Note: the PDK is modified. The flow below ran on IHP SG13G2 with a modified .lib file, in which the cells' delays, pin capacitances and power were randomly rescaled. The results are therefore not those of the original IHP SG13G2. The other PDK files (.lef, .gds, wire RC) are unchanged.

<file path="src/rtl/counter_modk_cascade.sv">
// counter_modk_cascade
//   Cascade of DIGITS mod-K digit counters, each W bits wide, forming one
//   multi-digit counter (e.g. K=10 for BCD displays, K=6 for tens of seconds).
//   Features: up/down counting, count enable (doubles as carry-in when
//   instances are chained), synchronous clear and clamped parallel load,
//   single-cycle carry across all digits, combinational terminal count (tc)
//   and a registered whole-chain roll-over pulse.
//
//   Optional build macro COUNTER_SAT_EN:
//     defined   - the chain saturates at all K-1 (up) / all 0 (down) instead
//                 of wrapping; roll_over flags each suppressed step.
//     undefined - wrap-around counting.
module counter_modk_cascade #(
    parameter int W      = 4,
    parameter int K      = 10,
    parameter int DIGITS = 4
) (
    input  logic                  clock,
    input  logic                  rst_neg,
    input  logic                  en,
    input  logic                  up,
    input  logic                  clr,
    input  logic                  load,
    input  logic [DIGITS*W-1:0]   load_val,
    output logic [DIGITS*W-1:0]   Q,
    output logic                  tc,
    output logic                  roll_over
);

    // Modulus widened by one bit so K = 2^W is representable.
    localparam logic [W:0]   K_EXT = (W+1)'(K);
    localparam logic [W-1:0] TOP   = W'(K - 1);
    localparam logic [W-1:0] ONE   = W'(1);

    logic [W-1:0]      digit_q [DIGITS];
    logic [W-1:0]      digit_d [DIGITS];
    logic [W-1:0]      load_d  [DIGITS];
    logic [DIGITS-1:0] t;
    logic [DIGITS-1:0] c;
    logic              step_ok;

    // Load values at or above the modulus are clamped to the top digit value.
    function automatic logic [W-1:0] clamp_digit(input logic [W-1:0] v);
        if ({1'b0, v} >= K_EXT)
            return TOP;
        else
            return v;
    endfunction

    // Per-digit terminal condition: K-1 when counting up, 0 when counting down.
    always_comb begin
        t = '0;
        for (int unsigned i = 0; i < DIGITS; i++) begin
            if (up)
                t[i] = (digit_q[i] == TOP);
            else
                t[i] = (digit_q[i] == '0);
        end
    end

    // Carry chain resolved in a single cycle; a running AND keeps the
    // vector free of self-referencing bit dependencies.
    always_comb begin
        logic run;
        run = en;
        c   = '0;
        for (int unsigned i = 0; i < DIGITS; i++) begin
            c[i] = run;
            run  = run & t[i];
        end
        tc = run;
    end

    // Whole-chain step qualifier: saturating builds block the step at terminal count.
    always_comb begin
`ifdef COUNTER_SAT_EN
        step_ok = ~tc;
`else
        step_ok = 1'b1;
`endif
    end

    // Next value of each digit when counting.
    always_comb begin
        for (int unsigned i = 0; i < DIGITS; i++) begin
            digit_d[i] = digit_q[i];
            if (c[i] && step_ok) begin
                if (up)
                    digit_d[i] = t[i] ? '0 : digit_q[i] + ONE;
                else
                    digit_d[i] = t[i] ? TOP : digit_q[i] - ONE;
            end
        end
    end

    // Unpack and clamp the parallel load word.
    always_comb begin
        for (int unsigned i = 0; i < DIGITS; i++) begin
            load_d[i] = clamp_digit(load_val[i*W +: W]);
        end
    end

    // Digit registers: clear beats load beats count.
    always_ff @(posedge clock or negedge rst_neg) begin
        if (!rst_neg) begin
            for (int unsigned i = 0; i < DIGITS; i++) begin
                digit_q[i] <= '0;
            end
        end else if (clr) begin
            for (int unsigned i = 0; i < DIGITS; i++) begin
                digit_q[i] <= '0;
            end
        end else if (load) begin
            for (int unsigned i = 0; i < DIGITS; i++) begin
                digit_q[i] <= load_d[i];
            end
        end else begin
            for (int unsigned i = 0; i < DIGITS; i++) begin
                digit_q[i] <= digit_d[i];
            end
        end
    end

    // Roll-over pulse: registered tc, suppressed by clear or load.
    always_ff @(posedge clock or negedge rst_neg) begin
        if (!rst_neg)
            roll_over <= 1'b0;
        else if (clr || load)
            roll_over <= 1'b0;
        else
            roll_over <= tc;
    end

    // Pack digits onto the output bus, digit 0 in the low bits.
    always_comb begin
        Q = '0;
        for (int unsigned i = 0; i < DIGITS; i++) begin
            Q[i*W +: W] = digit_q[i];
        end
    end

endmodule
</file>
<file path="config.mk">
export PLATFORM = ihp-sg13g2
export DESIGN_NAME = counter_modk_cascade
export DESIGN_NICKNAME = d
export VERILOG_FILES = /design/src/rtl/counter_modk_cascade.sv
export SDC_FILE = /design/constraint.sdc
export NUM_CORES = 1
export LEC_CHECK = 0
export BUFFER_PORTS_ARGS = -buffer_cell sg13g2_buf_2
export CORE_MARGIN = 24
export CORE_UTILIZATION = 60
export DETAILED_ROUTE_END_ITERATION = 8
export LIB_FILES = /design/modified/sg13g2_stdcell_typ_1p20V_25C.lib
export PLACE_DENSITY = 0.92
export SLEW_MARGIN = 10
export SYNTH_ARGS = -nofsm -noshare
export SYNTH_HDL_FRONTEND = slang
export SYNTH_SLANG_ARGS = --single-unit
</file>
<file path="constraint.sdc">
create_clock -name clock -period 2.47 [get_ports clock]
set_input_delay 0.3705 -clock clock [delete_from_list [all_inputs] [get_ports clock]]
set_output_delay 0.3705 -clock clock [all_outputs]
set_load 0.005 [all_outputs]
</file>
<file path="ihp-sg13g2_excerpts/config.mk">
# From ihp-sg13g2/config.mk (excerpt)
# The design's config.mk overrides what is set with ?=.
export DONT_USE_CELLS += \
sg13g2_lgcp_1 \
sg13g2_sighold \
sg13g2_slgcp_1 \
sg13g2_dfrbp_2
export IO_PLACER_V ?= Metal2
export IO_PLACER_H ?= Metal3
export MIN_ROUTING_LAYER    ?= Metal2
export MAX_ROUTING_LAYER    ?= Metal5
</file>
<file path="ihp-sg13g2_excerpts/tech.lef">
# From ihp-sg13g2/lef/sg13g2_tech.lef (excerpt)
LAYER Metal2
  TYPE ROUTING ;
  DIRECTION VERTICAL ;
  PITCH 0.48 ;
  WIDTH 0.20 ;
END Metal2
LAYER Metal3
  TYPE ROUTING ;
  DIRECTION HORIZONTAL ;
  PITCH 0.42 ;
  WIDTH 0.20 ;
END Metal3
LAYER Metal4
  TYPE ROUTING ;
  DIRECTION VERTICAL ;
  PITCH 0.48 ;
  WIDTH 0.20 ;
END Metal4
LAYER Metal5
  TYPE ROUTING ;
  DIRECTION HORIZONTAL ;
  PITCH 0.42 ;
  WIDTH 0.20 ;
END Metal5
# From ihp-sg13g2/lef/sg13g2_stdcell.lef (excerpt)
SITE CoreSite
  CLASS CORE ;
  SIZE 0.48 BY 3.78 ;
END CoreSite
</file>
<file path="ihp-sg13g2_excerpts/setRC.tcl">
# From ihp-sg13g2/setRC.tcl (excerpt)
# kohm/um and pF/um, for estimates until the routed wires are extracted.
set_layer_rc -layer Metal2 -resistance 2.53519E-03 -capacitance 1.69121E-04
set_layer_rc -layer Metal3 -resistance 1.54329E-03 -capacitance 1.82832E-04
set_layer_rc -layer Metal4 -resistance 6.31424E-04 -capacitance 1.66454E-04
set_layer_rc -layer Metal5 -resistance 6.84051E-04 -capacitance 8.57431E-05
set_wire_rc -signal -resistance 2.07259E-03 -capacitance 1.73072E-04
set_wire_rc -clock -resistance 2.48603E-03 -capacitance 1.44812E-04
</file>
<file path="ihp-sg13g2_excerpts/modified/cells.lib">
/* modified .lib (not the original values) */
/* Excerpt of the modified library that the flow read. It holds, for a selection of cell families,
   the type with the most total area after synthesis of the first run. Some cells of the worst setup
   path after layout of the first run are included. Some of that path's arcs have their delay table,
   with only the index points near the path's slews and loads. Further tables are examples, with
   their first few index points only. Other cells, attributes and tables are omitted. */
/* /design/modified/sg13g2_stdcell_typ_1p20V_25C.lib (modified) */
library (sg13g2_stdcell_typ_1p20V_25C) {
  delay_model : table_lookup;
  capacitive_load_unit (1,pf);
  leakage_power_unit : "1pW";
  time_unit : "1ns";
  voltage_unit : "1V";
  input_threshold_pct_fall : 50;
  input_threshold_pct_rise : 50;
  nom_voltage : 1.2;
  output_threshold_pct_fall : 50;
  output_threshold_pct_rise : 50;
  slew_lower_threshold_pct_fall : 20;
  slew_lower_threshold_pct_rise : 20;
  slew_upper_threshold_pct_fall : 80;
  slew_upper_threshold_pct_rise : 80;
  power_lut_template (POWER_7x7ds1) {
    variable_1 : input_transition_time;
    variable_2 : total_output_net_capacitance;
  }
  lu_table_template (TIMING_DELAY_7x7ds1) {
    variable_1 : input_net_transition;
    variable_2 : total_output_net_capacitance;
  }
  power_lut_template (passive_POWER_7x1ds1) {
    variable_1 : input_transition_time;
  }
  cell (sg13g2_a221oi_1) {
    area : 14.5152;
    cell_leakage_power : 131.02;
    pin (Y) {
      direction : "output";
      function : "!((A1*A2)+(B1*B2)+C1)";
      timing () {
        related_pin : "A1";
        timing_sense : negative_unate;
        timing_type : combinational;
        cell_rise (TIMING_DELAY_7x7ds1) {
          index_1 ("0.0186, 0.0966");
          index_2 ("0.001, 0.0234, 0.039");
          values ( \
            "0.122808, 0.353453, 0.511659", \
            "0.155408, 0.38847, 0.54707" \
          );
        }
      }
    }
    pin (A1) {
      direction : "input";
      capacitance : 0.00269956;
    }
    pin (A2) {
      direction : "input";
      capacitance : 0.00273225;
    }
    pin (B1) {
      direction : "input";
      capacitance : 0.00266132;
    }
    pin (B2) {
      direction : "input";
      capacitance : 0.00274874;
    }
    pin (C1) {
      direction : "input";
      capacitance : 0.00259887;
    }
  }
  cell (sg13g2_and2_1) {
    area : 9.072;
    cell_leakage_power : 82.566;
    pin (X) {
      direction : "output";
      function : "(A*B)";
      timing () {
        related_pin : "A";
        timing_sense : positive_unate;
        timing_type : combinational;
        cell_rise (TIMING_DELAY_7x7ds1) {
          index_1 ("0.0186, 0.0966, 0.174");
          index_2 ("0.001, 0.0234");
          values ( \
            "0.0623196, 0.126977", \
            "0.092578, 0.15815", \
            "0.112434, 0.178783" \
          );
        }
      }
    }
    pin (A) {
      direction : "input";
      capacitance : 0.00211032;
    }
    pin (B) {
      direction : "input";
      capacitance : 0.00210498;
    }
  }
  cell (sg13g2_buf_1) {
    area : 7.2576;
    cell_leakage_power : 120.246;
    pin (X) {
      direction : "output";
      function : "A";
    }
    pin (A) {
      direction : "input";
      capacitance : 0.00233129;
    }
  }
  cell (sg13g2_buf_2) {
    area : 9.072;
    pin (X) {
      direction : "output";
      function : "A";
      timing () {
        related_pin : "A";
        timing_sense : positive_unate;
        timing_type : combinational;
        cell_rise (TIMING_DELAY_7x7ds1) {
          index_1 ("0.0186, 0.0966");
          index_2 ("0.001, 0.0468, 0.078");
          values ( \
            "0.0431726, 0.0971755, 0.130875", \
            "0.0720015, 0.126837, 0.160499" \
          );
        }
      }
    }
    pin (A) {
      direction : "input";
      capacitance : 0.00269784;
    }
  }
  cell (sg13g2_dfrbpq_1) {
    area : 48.9888;
    cell_leakage_power : 316.52;
    pin (Q) {
      direction : "output";
      function : "IQ";
      timing () {
        related_pin : "CLK";
        timing_sense : non_unate;
        timing_type : rising_edge;
        cell_rise (TIMING_DELAY_7x7ds1) {
          index_1 ("0.0186, 0.0966");
          index_2 ("0.001, 0.0234, 0.039");
          values ( \
            "0.143807, 0.203832, 0.243682", \
            "0.178372, 0.238926, 0.278883" \
          );
        }
      }
    }
    pin (CLK) {
      direction : "input";
      capacitance : 0.00249271;
      internal_power () {
        rise_power (passive_POWER_7x1ds1) {
          index_1 ("0.0186, 0.0966");
          values ( \
            "0.0166807, 0.0160974" \
          );
        }
      }
    }
    pin (D) {
      direction : "input";
      capacitance : 0.00127766;
    }
    pin (RESET_B) {
      direction : "input";
      capacitance : 0.00457799;
    }
    ff (IQ,IQN) {
      clear : "RESET_B'";
      clocked_on : "CLK";
      next_state : "D";
    }
  }
  cell (sg13g2_inv_1) {
    area : 5.4432;
    cell_leakage_power : 70.5636;
    pin (Y) {
      direction : "output";
      function : "!(A)";
      timing () {
        related_pin : "A";
        timing_sense : negative_unate;
        timing_type : combinational;
        cell_rise (TIMING_DELAY_7x7ds1) {
          index_1 ("0.0186, 0.0966, 0.174");
          index_2 ("0.001, 0.0234, 0.039");
          values ( \
            "0.0185082, 0.0764072, 0.115323", \
            "0.0358501, 0.114641, 0.155108", \
            "0.0445134, 0.144927, 0.190113" \
          );
        }
      }
    }
    pin (A) {
      direction : "input";
      capacitance : 0.00289612;
    }
  }
  cell (sg13g2_mux2_1) {
    area : 18.144;
    cell_leakage_power : 160.12;
    pin (X) {
      direction : "output";
      function : "(!S*A0)+(S*A1)";
      timing () {
        related_pin : "A0";
        timing_sense : positive_unate;
        timing_type : combinational;
        cell_rise (TIMING_DELAY_7x7ds1) {
          index_1 ("0.0186, 0.0966");
          index_2 ("0.001, 0.0234");
          values ( \
            "0.0653205, 0.123709", \
            "0.0946831, 0.153347" \
          );
        }
      }
    }
    pin (A0) {
      direction : "input";
      capacitance : 0.00247469;
    }
    pin (A1) {
      direction : "input";
      capacitance : 0.0025673;
    }
    pin (S) {
      direction : "input";
      capacitance : 0.00449478;
    }
  }
  cell (sg13g2_nand2_1) {
    area : 7.2576;
    pin (Y) {
      direction : "output";
      function : "!(A*B)";
      timing () {
        related_pin : "A";
        timing_sense : negative_unate;
        timing_type : combinational;
        cell_fall (TIMING_DELAY_7x7ds1) {
          index_1 ("0.0966, 0.174, 0.3294");
          index_2 ("0.001, 0.0234");
          values ( \
            "0.0460501, 0.144071", \
            "0.0572222, 0.175042", \
            "0.0725006, 0.223725" \
          );
        }
      }
    }
    pin (A) {
      direction : "input";
      capacitance : 0.00251076;
    }
    pin (B) {
      direction : "input";
      capacitance : 0.00259096;
    }
  }
  cell (sg13g2_nand3_1) {
    area : 9.072;
    cell_leakage_power : 87.1848;
    pin (Y) {
      direction : "output";
      function : "!(A*B*C)";
    }
    pin (A) {
      direction : "input";
      capacitance : 0.0025054;
    }
    pin (B) {
      direction : "input";
      capacitance : 0.00261826;
    }
    pin (C) {
      direction : "input";
      capacitance : 0.00259188;
    }
  }
  cell (sg13g2_nor2_1) {
    area : 7.2576;
    cell_leakage_power : 47.2664;
    pin (Y) {
      direction : "output";
      function : "!(A+B)";
      timing () {
        related_pin : "B";
        timing_sense : negative_unate;
        timing_type : combinational;
        cell_rise (TIMING_DELAY_7x7ds1) {
          index_1 ("0.0186, 0.0966");
          index_2 ("0.001, 0.0234, 0.039");
          values ( \
            "0.0446591, 0.211534, 0.325051", \
            "0.0734811, 0.256017, 0.36966" \
          );
        }
      }
      internal_power () {
        related_pin : "B";
        rise_power (POWER_7x7ds1) {
          index_1 ("0.0186, 0.0966");
          index_2 ("0.001, 0.0234, 0.039");
          values ( \
            "0.00416524, 0.0049443, 0.00494898", \
            "0.00400969, 0.00447199, 0.00453822" \
          );
        }
      }
    }
    pin (A) {
      direction : "input";
      capacitance : 0.00206766;
    }
    pin (B) {
      direction : "input";
      capacitance : 0.00198496;
    }
  }
  cell (sg13g2_nor3_2) {
    area : 16.3296;
    pin (Y) {
      direction : "output";
      function : "!(A+B+C)";
      timing () {
        related_pin : "A";
        timing_sense : negative_unate;
        timing_type : combinational;
        cell_rise (TIMING_DELAY_7x7ds1) {
          index_1 ("0.0186, 0.0966");
          index_2 ("0.001, 0.0468");
          values ( \
            "0.0879737, 0.345886", \
            "0.119562, 0.380357" \
          );
        }
      }
    }
    pin (A) {
      direction : "input";
      capacitance : 0.00391659;
    }
    pin (B) {
      direction : "input";
      capacitance : 0.00391122;
    }
    pin (C) {
      direction : "input";
      capacitance : 0.00378886;
    }
  }
  cell (sg13g2_o21ai_1) {
    area : 9.072;
    cell_leakage_power : 121.574;
    pin (Y) {
      direction : "output";
      function : "!((A1+A2)*B1)";
      timing () {
        related_pin : "A1";
        timing_sense : negative_unate;
        timing_type : combinational;
        cell_fall (TIMING_DELAY_7x7ds1) {
          index_1 ("0.0186, 0.0966, 0.174");
          index_2 ("0.001, 0.0234");
          values ( \
            "0.0463427, 0.141384", \
            "0.0732122, 0.176555", \
            "0.089886, 0.206298" \
          );
        }
      }
    }
    pin (A1) {
      direction : "input";
      capacitance : 0.00276467;
    }
    pin (A2) {
      direction : "input";
      capacitance : 0.00273929;
    }
    pin (B1) {
      direction : "input";
      capacitance : 0.0026319;
    }
  }
  cell (sg13g2_or2_1) {
    area : 9.072;
    cell_leakage_power : 106.852;
    pin (X) {
      direction : "output";
      function : "(A+B)";
      timing () {
        related_pin : "A";
        timing_sense : positive_unate;
        timing_type : combinational;
        cell_rise (TIMING_DELAY_7x7ds1) {
          index_1 ("0.0186, 0.0966");
          index_2 ("0.001, 0.0234, 0.039");
          values ( \
            "0.0411477, 0.0893089, 0.121015", \
            "0.0682772, 0.11682, 0.148565" \
          );
        }
      }
    }
    pin (A) {
      direction : "input";
      capacitance : 0.00199969;
    }
    pin (B) {
      direction : "input";
      capacitance : 0.00186067;
    }
  }
  cell (sg13g2_xnor2_1) {
    area : 14.5152;
    cell_leakage_power : 179.186;
    pin (Y) {
      direction : "output";
      function : "!(A^B)";
      timing () {
        related_pin : "A";
        timing_sense : non_unate;
        timing_type : combinational;
        cell_rise (TIMING_DELAY_7x7ds1) {
          index_1 ("0.0186, 0.0966, 0.174");
          index_2 ("0.001, 0.0234");
          values ( \
            "0.0495005, 0.169638", \
            "0.0745634, 0.198911", \
            "0.090133, 0.224194" \
          );
        }
      }
      internal_power () {
        related_pin : "B";
        rise_power (POWER_7x7ds1) {
          index_1 ("0.0186, 0.0966, 0.174");
          index_2 ("0.001, 0.0234");
          values ( \
            "0.015432, 0.0153679", \
            "0.0147779, 0.0150837", \
            "0.0147887, 0.0151108" \
          );
        }
      }
    }
    pin (A) {
      direction : "input";
      capacitance : 0.0047223;
    }
    pin (B) {
      direction : "input";
      capacitance : 0.00427418;
    }
  }
}
</file>
The following results are with the modified .lib, not the original.
; Yosys cells after proc, flatten, opt, wreduce, memory -nomap -nowiden
; Index checks and enable logic that the tools add are counted.
[op_classes]
div_mod_pow = 0
mux = 27
n_eq_ne = 4
bitwise_logic = 4
mul = 0
order_cmp = 4
n_reduce_logical = 9
addsub = 8
shifts = 0
[op_table]
columns = cell, count
row1 = 4-bit two-way mux, 20
row2 = 16-bit two-way mux, 2
row3 = 4-bit by 1-bit adder with 4-bit output (second input constant), 4
row4 = 4-bit == test (second input constant), 4
row5 = 4-bit >= comparator (second input constant), 4
row6 = 4-bit zero test, 4
row7 = 4-bit by 1-bit subtractor with 4-bit output (second input constant), 4
row8 = 3-bit nonzero test, 4
row9 = 1-bit two-way mux, 5
row10 = 1-bit bitwise AND, 4
row11 = 1-bit logical OR, 1
[word_totals]
mem_bits_ro = 0
out_inout_bits = 18
reg_bits = 17
wordCells = 61
input_bits = 22
ram_bits = 0
mem_count = 0
latch_bits = 0

; Longest topological paths before layout
; Gate-level depths: netlist of the first run.
[depth]
word_depth = 8
ltp_mapped = 8

; Least setup slack after synthesis of the first run
; OpenSTA, ideal clock, no wires.
[synth_path]
path_type = input -> output
from = in up
to = out tc
path_stages = 6
n_path_buf = 1
slack_ps = 1159
arrival_ps = 941
path_cell_list = buf_8 -> nor3_2 -> o21ai_1 -> nor3_2 -> nand2_1 -> nor2_1
[synth_via]
elab_chain_len = 5
elab_cells_between_ends = 8
[synth_lines]
columns = item, line_no
row1 = start: declaration, 21  ; input logic up,
row2 = 1-bit two-way mux, 54  ; if (up)
row3 = 1-bit bitwise AND (3 in a row), 69  ; run = run & t[i];
row4 = 1-bit bitwise AND *, 69
row5 = end: declaration, 26  ; output logic tc,
; Every way passes the cells marked *; elsewhere a longest branch is shown, timed or not.

; Worst setup path in the final report of the first run
; Ends and elaborated chain as after synthesis.

; Cells and area after synthesis of the first run, for the excerpt's cell types
[synth_cells_by_type]
columns = cell, count, area_um2
row1 = dfrbpq_1, 17, 832.8
row2 = xnor2_1, 13, 188.7
row3 = nor2_1, 23, 166.9
row4 = a221oi_1, 10, 145.2
row5 = mux2_1, 8, 145.2
row6 = nand3_1, 14, 127.0
row7 = o21ai_1, 14, 127.0
row8 = nand2_1, 8, 58.1
row9 = and2_1, 6, 54.4
row10 = nor3_2, 3, 49.0
row11 = inv_1, 7, 38.1
row12 = buf_1, 5, 36.3
row13 = buf_2, 2, 18.1
row14 = or2_1, 2, 18.1
row15 = other types (15), 61, 671.0
row16 = all cells, 193, 2675.9

; Slew, load and delay along the final worst setup path of the first run
; With extracted wires. A load is pins plus wire; the timer also models wire resistance, so a delay can differ from the table's value at that load.
[layout_launch]
path_type = input -> output
port_arrival_ns = 0.3705
[layout_path_arcs]
columns = cell, arc, edge_in_out, input_wire_delay_ns, input_slew_ns, output_load_pF, arc_delay_ns
row1 = buf_2, A to X, fall to fall, 0.0001, 0.0001, 0.0339, 0.0736
row2 = buf_1, A to X, fall to fall, 0.0005, 0.0490, 0.0258, 0.0974
row3 = nor3_2, A to Y, fall to rise, 0.0001, 0.0661, 0.0091, 0.1531
row4 = o21ai_1, A1 to Y, rise to fall, 0.0001, 0.1231, 0.0081, 0.1130
row5 = nor3_2, C to Y, fall to rise, 0.0000, 0.0777, 0.0205, 0.1941
row6 = nand2_1, A to Y, rise to fall, 0.0003, 0.2046, 0.0055, 0.0852
row7 = nor2_1, B to Y, fall to rise, 0.0000, 0.0627, 0.0033, 0.0786
row8 = buf_2, A to X, rise to rise, 0.0000, 0.0670, 0.0129, 0.0751
[layout_capture]
arrival_ns = 1.2421
required_time_ns = 2.0995
slack_ns = 0.8574

The following results are with the modified .lib, not the original.
==> qor.txt, run 1 <==
Worst Reg-to-Reg Cells = 5
CTS resizes = 0
Core ar. = 4290 µm²
# diodes = 0
Crit path largest cell delay = 0.19 ns
clock share of power = 0.149
placed cell count = 242
crit-path max FO = 8
# setup viols final = 0
power share of the sequential group = 0.617
CTS tree = done
Hold-fix buffers, CTS = 0
Post-Route Skew = 0.00914 ns
dominant cells by area after synthesis = dfrbpq_1 (31%), xnor2_1 (7.1%), nor2_1 (6.2%)
top_reg_cell synth = dfrbpq_1
reg2reg setup slack = 1.34 ns
ANT nets after route = 0
GP Congestion = 0.508
Switch Pwr = 0.183 mW
first-pass GRT wire length = 9930 µm
routed vias = 1,608
TritonRoute pass-1 iters = 4
Clk Latency, worst-skew pair = 0.15 ns
setup_tns = 0 ns
max_cap viols = 0
CTS Buf Count = 5
cell taking the most area after synthesis = dfrbpq_1
hold path depth = 1
logic gate share of total power = 0.234
starting density of the core = 0.624
Max Root-Sink Buffers = 2
Synth cell types = 29
vias in the first global route = 1,571
Fillers = 207
# H-tree levels = 2
WS Path Type = in -> out
Seq cells post-synth = 17
Sw Share = 0.179
Die Area = 13,200 µm²
final instance area = 3160 µm²
Post-Syn Nets = 215
Worst-Margin Slew = 0.384 ns
initial antenna violation count = 0
Die Height = 115 µm
Tcrit/Tclk final = 0.653
gr usage total = 0.0684
Total Nets Final = 271
Mean Syn Cell Area = 13.9 µm²
Worst setup SP type = input port
1st-iter DRT viols = 89
Critical Path Source = up
P_leak = 59.7 nW
CTS sink cnt = 17
drt total wl = 6150 µm
max-fanout violation count = 0
Non-Filler Instances = 250
wire length per cell = 24.6 µm
Hold Path Class = reg -> reg
critical-path cell list = buf_2, buf_1, nor3_2, o21ai_1, nor3_2, nand2_1, nor2_1, buf_2
Peak supply drop = 2780 µV
DRC = 0
Post CTS Setup Buffer Count = 0
CP Data Required Time = 2.10 ns
DR vias/cell = 6.43
area delta synth->final = 17.9%
PD cells = 325 nW/µm²
Setup crit end kind = output pin
register area share after synthesis = 0.311
hold_sp = Q[10]
slowest CP cell = nor3_2
ratio of cells with drive above 1 in the final layout = 0.208
Synth warnings = 1
RSZ-0062 raised after global routing = false
final core occ = 0.736
Port Buf Inserts = 39
Well Taps = 0
Slew HR = 0.847
grt total ovfl = 0
num rows = 17
Post-Synthesis Cell Area = 2680 µm²
Worst-path clk slew = 0.05 ns
Max Freq = 620 MHz
Power, Total = 1.02 mW
Final Hold Vio Count = 0
status = finished clean
num ports = 40
DPL Wire Length = 4970 µm
Final Slew Violations = 0
crit path DAT = 1.24 ns
reg2reg start = Q[2]
die width = 115 µm
Area after DPL = 3080 µm²
Cells after Synth = 193
Root Buffer = buf_2
largest net degree at the start of global routing = 9
Period minus WS final = 1.61 ns
Pint = 0.841 mW
area share of the leading cell type in the synthesized netlist = 0.311
[power by group through the flow]
stage | clock network [mW] | registers (mW) | logic (mW)
2_1_floorplan | 0 | 0.639 | 0.160
3_3_place_gp | 0 | 0.638 | 0.234
3_5_place_dp | 0 | 0.638 | 0.239
4_1_cts | 0.153 | 0.632 | 0.239
5_1_grt | 0.166 | 0.635 | 0.260
6_report | 0.153 | 0.632 | 0.240
[final cells by class]
type | instances | area (µm²) | area share
clock buffer | 8 | 72.6 | 0.0230
sequential | 17 | 833 | 0.264
multi-input combinational | 161 | 1730 | 0.547
timing repair buffer | 57 | 484 | 0.154
inverter | 7 | 38.1 | 0.0121
[cell usage after synthesis (6+ instances only)]
| master | number |
|---|---|
| mux2_1 | 8 |
| nand3_1 | 14 |
| nor2b_1 | 9 |
| and2_1 | 6 |
| nand2_1 | 8 |
| nor3_1 | 6 |
| a22oi_1 | 9 |
| a21oi_1 | 8 |
| xnor2_1 | 13 |
| inv_1 | 7 |
| dfrbpq_1 | 17 |
| a221oi_1 | 10 |
| o21ai_1 | 14 |
| nor2_1 | 23 |
[layout by cell type, fill, tap and decap left out, drive strengths merged]
cell type,count
dfrbpq,17
a22oi,9
o21ai,14
a21o,2
nand3b,5
mux2,8
nor4,5
nor3,9
xor2,3
nor2b,9
a21oi,9
and3,3
nand3,14
a221oi,10
nor2,23
and2,6
nand2b,5
buf,65
or2,2
nand2,8
nand4,3
inv,7
or3,1
xnor2,13
[stage by stage]
stage / hold slack, ns / setup slack [ns]
2_1_floorplan: 0.286 / 1.16
3_3_place_gp: 0.289 / 0.918
6_report: 0.298 / 0.857
4_1_cts: 0.300 / 0.870
3_5_place_dp: 0.290 / 0.874
5_1_grt: 0.309 / 0.777
[worst paths after layout]
kind,to
setup / recovery,tc
hold / removal,Q[10]
setup reg to reg,Q[11]
hold reg to reg,Q[10]
max in group asynchronous,Q[5]
min in group asynchronous,Q[14]
[registers in the layout, summed over array words and instances (netlist names)]
| register | count |
|---|---|
| Q | 16 |
| roll_over | 1 |
[metal layers]
| metal | up-vias | track usage | share of wire | wire length [µm] |
|---|---|---|---|---|
| Metal5 | - | 0 | 0 | 0 |
| Metal4 | 0 | 0 | 0.034 | 208 |
| Metal3 | 54 | 0.105 | 0.45 | 2740 |
| Metal2 | 731 | 0.177 | 0.52 | 3200 |
| Metal1 | 823 | - | - | - |
[cell families after synthesis]
group,count (synthesis),synth area share
buffers and inverters,15,0.0434
multiplexers,8,0.0542
XOR/XNOR,16,0.0868
AO/OA/AOI/OAI,44,0.180
AND/OR/NAND/NOR,93,0.324
flip-flops,17,0.311
[critical path, delay by kind of cell]
family	cells	cell delay, ns
buffers and inverters	3	0.25
AOI/OAI and AO/OA	1	0.11
and+or+nand+nor	4	0.51
Note: power is estimated with default switching activity, not from simulation.
==> inputs of run 2 (changes only) <==
--- a/config.mk
+++ b/config.mk
@@ -7,10 +7,10 @@
 export LEC_CHECK = 0
 export BUFFER_PORTS_ARGS = -buffer_cell sg13g2_buf_2
 export CORE_MARGIN = 24
-export CORE_UTILIZATION = 60
+export CORE_UTILIZATION = 55
 export DETAILED_ROUTE_END_ITERATION = 8
 export LIB_FILES = /design/modified/sg13g2_stdcell_typ_1p20V_25C.lib
-export PLACE_DENSITY = 0.92
+export PLACE_DENSITY = 0.85
 export SLEW_MARGIN = 10
 export SYNTH_ARGS = -nofsm -noshare
 export SYNTH_HDL_FRONTEND = slang
==> constraint.sdc (replaced) <==
create_clock -name clock -period 1.5 [get_ports clock]
set_input_delay 0.225 -clock clock [delete_from_list [all_inputs] [get_ports clock]]
set_output_delay 0.225 -clock clock [all_outputs]
set_load 0.005 [all_outputs]
The following results are with the modified .lib, not the original.
==> qor.txt, run 2 (synthesis gave the netlist of run 1 again) <==
DR vias/cell = 6.29 (was 6.43)
Root Buffer = buf_4 (was buf_2)
WL Metal2 = 3080 µm (was 3200 µm)
max-fanout violation count = 0 (unchanged)
RSZ-0062 raised after global routing = false (unchanged)
Slew HR = 0.835 (was 0.847)
slowest CP cell = dfrbpq_1 (was nor3_2)
num rows = 17 (unchanged)
Clk Latency, worst-skew pair = 0.14 ns (was 0.15 ns)
Largest register FFs = 16 (unchanged)
CTS Buf Count = 5 (unchanged)
DRC = 0 (unchanged)
# setup viols final = 0 (unchanged)
GP Congestion = 0.510 (was 0.508)
Setup crit end kind = output pin (unchanged)
WL Metal4 = 103 µm (was 208 µm)
starting density of the core = 0.598 (was 0.624)
# H-tree levels = 2 (unchanged)
CP Data Required Time = 1.27 ns (was 2.10 ns)
Final Hold Vio Count = 0 (unchanged)
critical-path cell list = nor2_1, o21ai_1, nor3_2, nand2_1, nor2_1, buf_2 (was buf_2, buf_1, nor3_2, o21ai_1, nor3_2, nand2_1, nor2_1, buf_2)
worst hold slack = 0.232 ns (was 0.298 ns)
num ports = 40 (unchanged)
Tcrit/Tclk final = 0.891
initial antenna violation count = 0 (unchanged)
Peak supply drop = 4750 µV (was 2780 µV)
most frequent cells in the layout = buf_2 (42), nor2_1 (23), buf_1 (20) (was buf_2 (47), nor2_1 (23), buf_1 (18))
Max Root-Sink Buffers = 2 (unchanged)
Post-Route Skew = 0.00592 ns (was 0.00914 ns)
ratio of cells with drive above 1 in the final layout = 0.206 (was 0.208)
PD cells = 549 nW/µm² (was 325 nW/µm²)
TritonRoute pass-1 iters = 6 (was 4)
Worst setup SP type = flop (was input port)
status = finished clean (unchanged)
Die Area = 13,900 µm² (was 13,200 µm²)
Die Height = 118 µm (was 115 µm)
# diodes = 0 (unchanged)
wire length on Metal3 = 2780 µm (was 2740 µm)
grt total ovfl = 0 (unchanged)
top sig layer = Metal4 (unchanged)
die width = 118 µm (was 115 µm)
area delta synth->final = 19.5% (was 17.9%)
leading cell type in the layout, fill and taps excluded = buf_2 (unchanged)
register area = 833 µm² (unchanged)
Max Freq = 748 MHz
Hold Path Class = in -> async (was reg -> reg)
setup_tns = 0 ns (unchanged)
Period minus WS final = 1.34 ns
ANT nets after route = 0 (unchanged)
Port Buf Inserts = 39 (unchanged)
WS Path Type = reg -> out (was in -> out)
CTS tree = done (unchanged)
Fillers = 234 (was 207)
Hold-fix buffers, CTS = 0 (unchanged)
first-pass GRT wire length = 9700 µm (was 9930 µm)
max_cap viols = 0 (unchanged)
CTS sink cnt = 17 (unchanged)
routed vias = 1,584 (was 1,608)
Crit path largest cell delay = 0.22 ns (was 0.19 ns)
1st-iter DRT viols = 92 (was 89)
CP top delay family = simple AND/OR/NAND/NOR gates (unchanged)
area occupied by multi-input gates = 1730 µm² (unchanged)
Most Frequent Cell on Critical Path = nor2_1
Buf/Inv on CP = 1 (was 3)
Worst-Margin Slew = 0.414 ns (was 0.384 ns)
P_leak = 65.2 nW (was 59.7 nW)
Worst-path clk slew = 0.03 ns (was 0.05 ns)
crit-path max FO = 7 (was 8)
CTS resizes = 0 (unchanged)
crit path DAT = 1.11 ns (was 1.24 ns)
Final Slew Violations = 0 (unchanged)
gr usage total = 0.0605 (was 0.0684)
largest net degree at the start of global routing = 9 (unchanged)
Post CTS Setup Buffer Count = 0 (unchanged)
vias in the first global route = 1,616 (was 1,571)
drt total wl = 5960 µm (was 6150 µm)
Well Taps = 0 (unchanged)
wire length per cell = 23.7 µm (was 24.6 µm)
DPL Wire Length = 4790 µm (was 4970 µm)
Core ar. = 4470 µm² (was 4290 µm²)
Total Nets Final = 273 (was 271)
[run 2: cell count changes in the layout (fill, tap and decap cells not counted), sizes merged]
| cell | previous run | this run |
|---|---|---|
| buf | 65 | 67 |
[run 2: area by class of cell]
type	instances	area share
Clock buffer	8	0.0312
Inverter	7	0.0119
Multi-Input combinational cell	161	0.540
Sequential cell	17	0.260
Timing Repair Buffer	59	0.156
[run 2: metrics by stage]
stage	std cells	instance area [µm²]	setup WS [ns]	utilization	total power, mW
floorplan	193	2680	0.480	-	1.32
global placement	244	3100	0.277	0.692	1.44
detailed placement	244	3100	0.234	0.692	1.44
CTS	252	3200	0.177	0.715	1.76
finish	252	3200	0.164	0.715	1.76
global route	252	3200	0.0380	0.715	1.83
[run 2: worst paths after layout]
kind | to | slack (ns) | depth (start not counted) | from
worst min register to register | Q[9] | 0.32 | 1 | Q[9]
worst min-delay path | roll_over | 0.23 | 1 | rst_neg
max in group asynchronous | Q[7] | 1.06 | 2 | rst_neg
min in group clock | Q[2] | 0.28 | 3 | load_val[2]
worst max-delay path | tc | 0.16 | 6 | Q[5]
worst max register to register | Q[10] | 0.34 | 5 | Q[5]
[run 2: where the power goes]
part / internal, mW / total [mW] / switching, mW
Clock: 0.210 / 0.316 / 0.106
Sequential: 1.01 / 1.04 / 0.0381
Combinational: 0.247 / 0.395 / 0.148
[run 2: layer usage]
metal   track usage  vias to the layer above
Metal1            -                      833
Metal2        0.144                      718
Metal3        0.103                       33
Metal4            0                        0
Metal5            0                        -
==> inputs of run 3 (changes only) <==
--- a/config.mk
+++ b/config.mk
@@ -5,12 +5,13 @@
 export SDC_FILE = /design/constraint.sdc
 export NUM_CORES = 1
 export LEC_CHECK = 0
-export BUFFER_PORTS_ARGS = -buffer_cell sg13g2_buf_2
+export BUFFER_PORTS_ARGS = -buffer_cell sg13g2_buf_4
 export CORE_MARGIN = 24
-export CORE_UTILIZATION = 55
+export CORE_UTILIZATION = 50
 export DETAILED_ROUTE_END_ITERATION = 8
 export LIB_FILES = /design/modified/sg13g2_stdcell_typ_1p20V_25C.lib
-export PLACE_DENSITY = 0.85
+export PLACE_DENSITY = 0.82
+export REMOVE_ABC_BUFFERS = 1
 export SLEW_MARGIN = 10
 export SYNTH_ARGS = -nofsm -noshare
 export SYNTH_HDL_FRONTEND = slang
==> constraint.sdc (replaced) <==
create_clock -name clock -period 1.2 [get_ports clock]
set_input_delay 0.18 -clock clock [delete_from_list [all_inputs] [get_ports clock]]
set_output_delay 0.18 -clock clock [all_outputs]
set_load 0.005 [all_outputs]
The following results are with the modified .lib, not the original.
==> qor.txt, run 3 (synthesis gave the netlist of run 1 again) <==
status = finished clean (unchanged)
CP Data Required Time = 1.02 ns (was 1.27 ns)
PD cells = 656 nW/µm² (was 549 nW/µm²)
most frequent cells in the layout = buf_4 (44), buf_1 (25), nor2_1 (19) (was buf_2 (42), nor2_1 (23), buf_1 (20))
num rows = 18 (was 17)
crit-path max FO = 7 (unchanged)
Die Height = 121 µm (was 118 µm)
power share of the sequential group = 0.574 (was 0.595)
Max Freq = 864 MHz
initial antenna violation count = 0 (unchanged)
wire length per cell = 26.7 µm (was 23.7 µm)
CTS tree = done (unchanged)
DRC = 0 (unchanged)
ratio of cells with drive above 1 in the final layout = 0.243 (was 0.206)
critical-path cell list = nor3_2, o21ai_1, nor3_2, nand2_2, nor2_2, buf_4 (was nor2_1, o21ai_1, nor3_2, nand2_1, nor2_1, buf_2)
max-fanout violation count = 0 (unchanged)
first-pass GRT wire length = 10,700 µm (was 9700 µm)
# setup viols final = 0 (unchanged)
DPL Wire Length = 5690 µm (was 4790 µm)
Root Buffer = buf_4 (unchanged)
# diodes = 0 (unchanged)
CP top delay family = simple AND/OR/NAND/NOR gates (unchanged)
Sw Share = 0.171 (was 0.166)
Crit path largest cell delay = 0.19 ns (was 0.22 ns)
Well Taps = 0 (unchanged)
WS Path Type = reg -> out (unchanged)
gr usage total = 0.0661 (was 0.0605)
GP Congestion = 0.516 (was 0.510)
Buf/Inv on CP = 1 (unchanged)
Worst-path clk slew = 0.03 ns (about the same)
grt total ovfl = 0 (unchanged)
CTS Buf Count = 5 (unchanged)
Die Area = 14,700 µm² (was 13,900 µm²)
Tcrit/Tclk final = 0.965
Total Nets Final = 280 (was 273)
setup_tns = 0 ns (unchanged)
Worst-Margin Slew = 0.216 ns (was 0.414 ns)
Clk Latency, worst-skew pair = 0.14 ns (about the same)
Period minus WS final = 1.16 ns
placed cell count = 248 (was 244)
die width = 121 µm (was 118 µm)
Post-Route Skew = 0.00571 ns (was 0.00592 ns)
Final Hold Vio Count = 0 (unchanged)
1st-iter DRT viols = 133 (was 92)
routed vias = 1,671 (was 1,584)
TritonRoute pass-1 iters = 4 (was 6)
drt total wl = 6910 µm (was 5960 µm)
CTS sink cnt = 17 (unchanged)
vias in the first global route = 1,639 (was 1,616)
clock share of power = 0.176 (was 0.180)
ANT nets after route = 0 (unchanged)
crit path DAT = 0.98 ns (was 1.11 ns)
Final Slew Violations = 0 (unchanged)
logic gate share of total power = 0.250 (was 0.225)
Hold Path Class = in -> reg (was in -> async)
Peak supply drop = 4020 µV (was 4750 µV)
Area after DPL = 3340 µm² (was 3100 µm²)
area delta synth->final = 30.4% (was 19.5%)
# H-tree levels = 2 (unchanged)
worst hold slack = 0.195 ns (was 0.232 ns)
Slew HR = 0.914 (was 0.835)
largest net degree at the start of global routing = 9 (unchanged)
Switch Pwr = 0.392 mW (was 0.292 mW)
Pint = 1.90 mW (was 1.46 mW)
P_leak = 79.3 nW (was 65.2 nW)
DR vias/cell = 6.45 (was 6.29)
final instance area = 3490 µm² (was 3200 µm²)
Max Root-Sink Buffers = 2 (unchanged)
Largest register FFs = 16 (unchanged)
Fillers = 256 (was 234)
max_cap viols = 0 (unchanged)
Core ar. = 4960 µm² (was 4470 µm²)
Non-Filler Instances = 259 (was 252)
Hold-fix buffers, CTS = 0 (unchanged)
Worst setup SP type = flop (unchanged)
starting density of the core = 0.539 (was 0.598)
Most Frequent Cell on Critical Path = nor3_2 (was nor2_1)
Setup crit end kind = output pin (unchanged)
num ports = 40 (unchanged)
Port Buf Inserts = 39 (unchanged)
leading cell type in the layout, fill and taps excluded = buf_4 (was buf_2)
slowest CP cell = dfrbpq_2 (was dfrbpq_1)
run 3: layout make-up:
| type | instances | area [µm²] | area share |
|---|---|---|---|
| Inverter | 7 | 38.1 | 0.0109 |
| Sequential cell | 17 | 840 | 0.241 |
| Timing Repair Buffer | 66 | 766 | 0.219 |
| Multi-Input combinational cell | 161 | 1750 | 0.500 |
| Clock buffer | 8 | 99.8 | 0.0286 |
run 3: per-layer routing:
layer | wire length, µm | track usage
Metal4 | 510 | 0.00195
Metal5 | 0 | 0
Metal3 | 2900 | 0.101
Metal2 | 3500 | 0.170
run 3: repair_timing:
action	4_1_cts	5_1_grt
setup buffers	1	2
pin swaps	1	3
endpoints found under the setup margin	1	2
resized for setup	0	9
run 3: path summary, 6_finish.rpt:
kind | startpoint | to | slack [ns] | cells after the start
min | clr | Q[8] | 0.19 | 2
max in group asynchronous | rst_neg | Q[2] | 0.76 | 2
max reg2reg | Q[4] | Q[8] | 0.06 | 6
max | Q[4] | tc | 0.04 | 6
min in group asynchronous | rst_neg | Q[12] | 0.20 | 1
min reg2reg | Q[7] | Q[7] | 0.31 | 2
run 3: power by group through the flow:
stage	sequential, mW	clock [mW]	combinational, mW
after CTS	1.31	0.407	0.560
after detailed placement	1.32	0	0.555
final	1.32	0.402	0.572
after global placement	1.31	0	0.536
after global routing	1.32	0.433	0.612
after floorplan	1.32	0	0.308
run 3: metrics by stage:
stage	power (mW)	util	setup slack (ns)
finish	2.29	0.703	0.0419
global route	2.37	0.703	-0.0371
floorplan	1.63	-	0.239
global placement	1.85	0.673	0.145
CTS	2.28	0.695	0.00264
detailed placement	1.87	0.673	0.0665
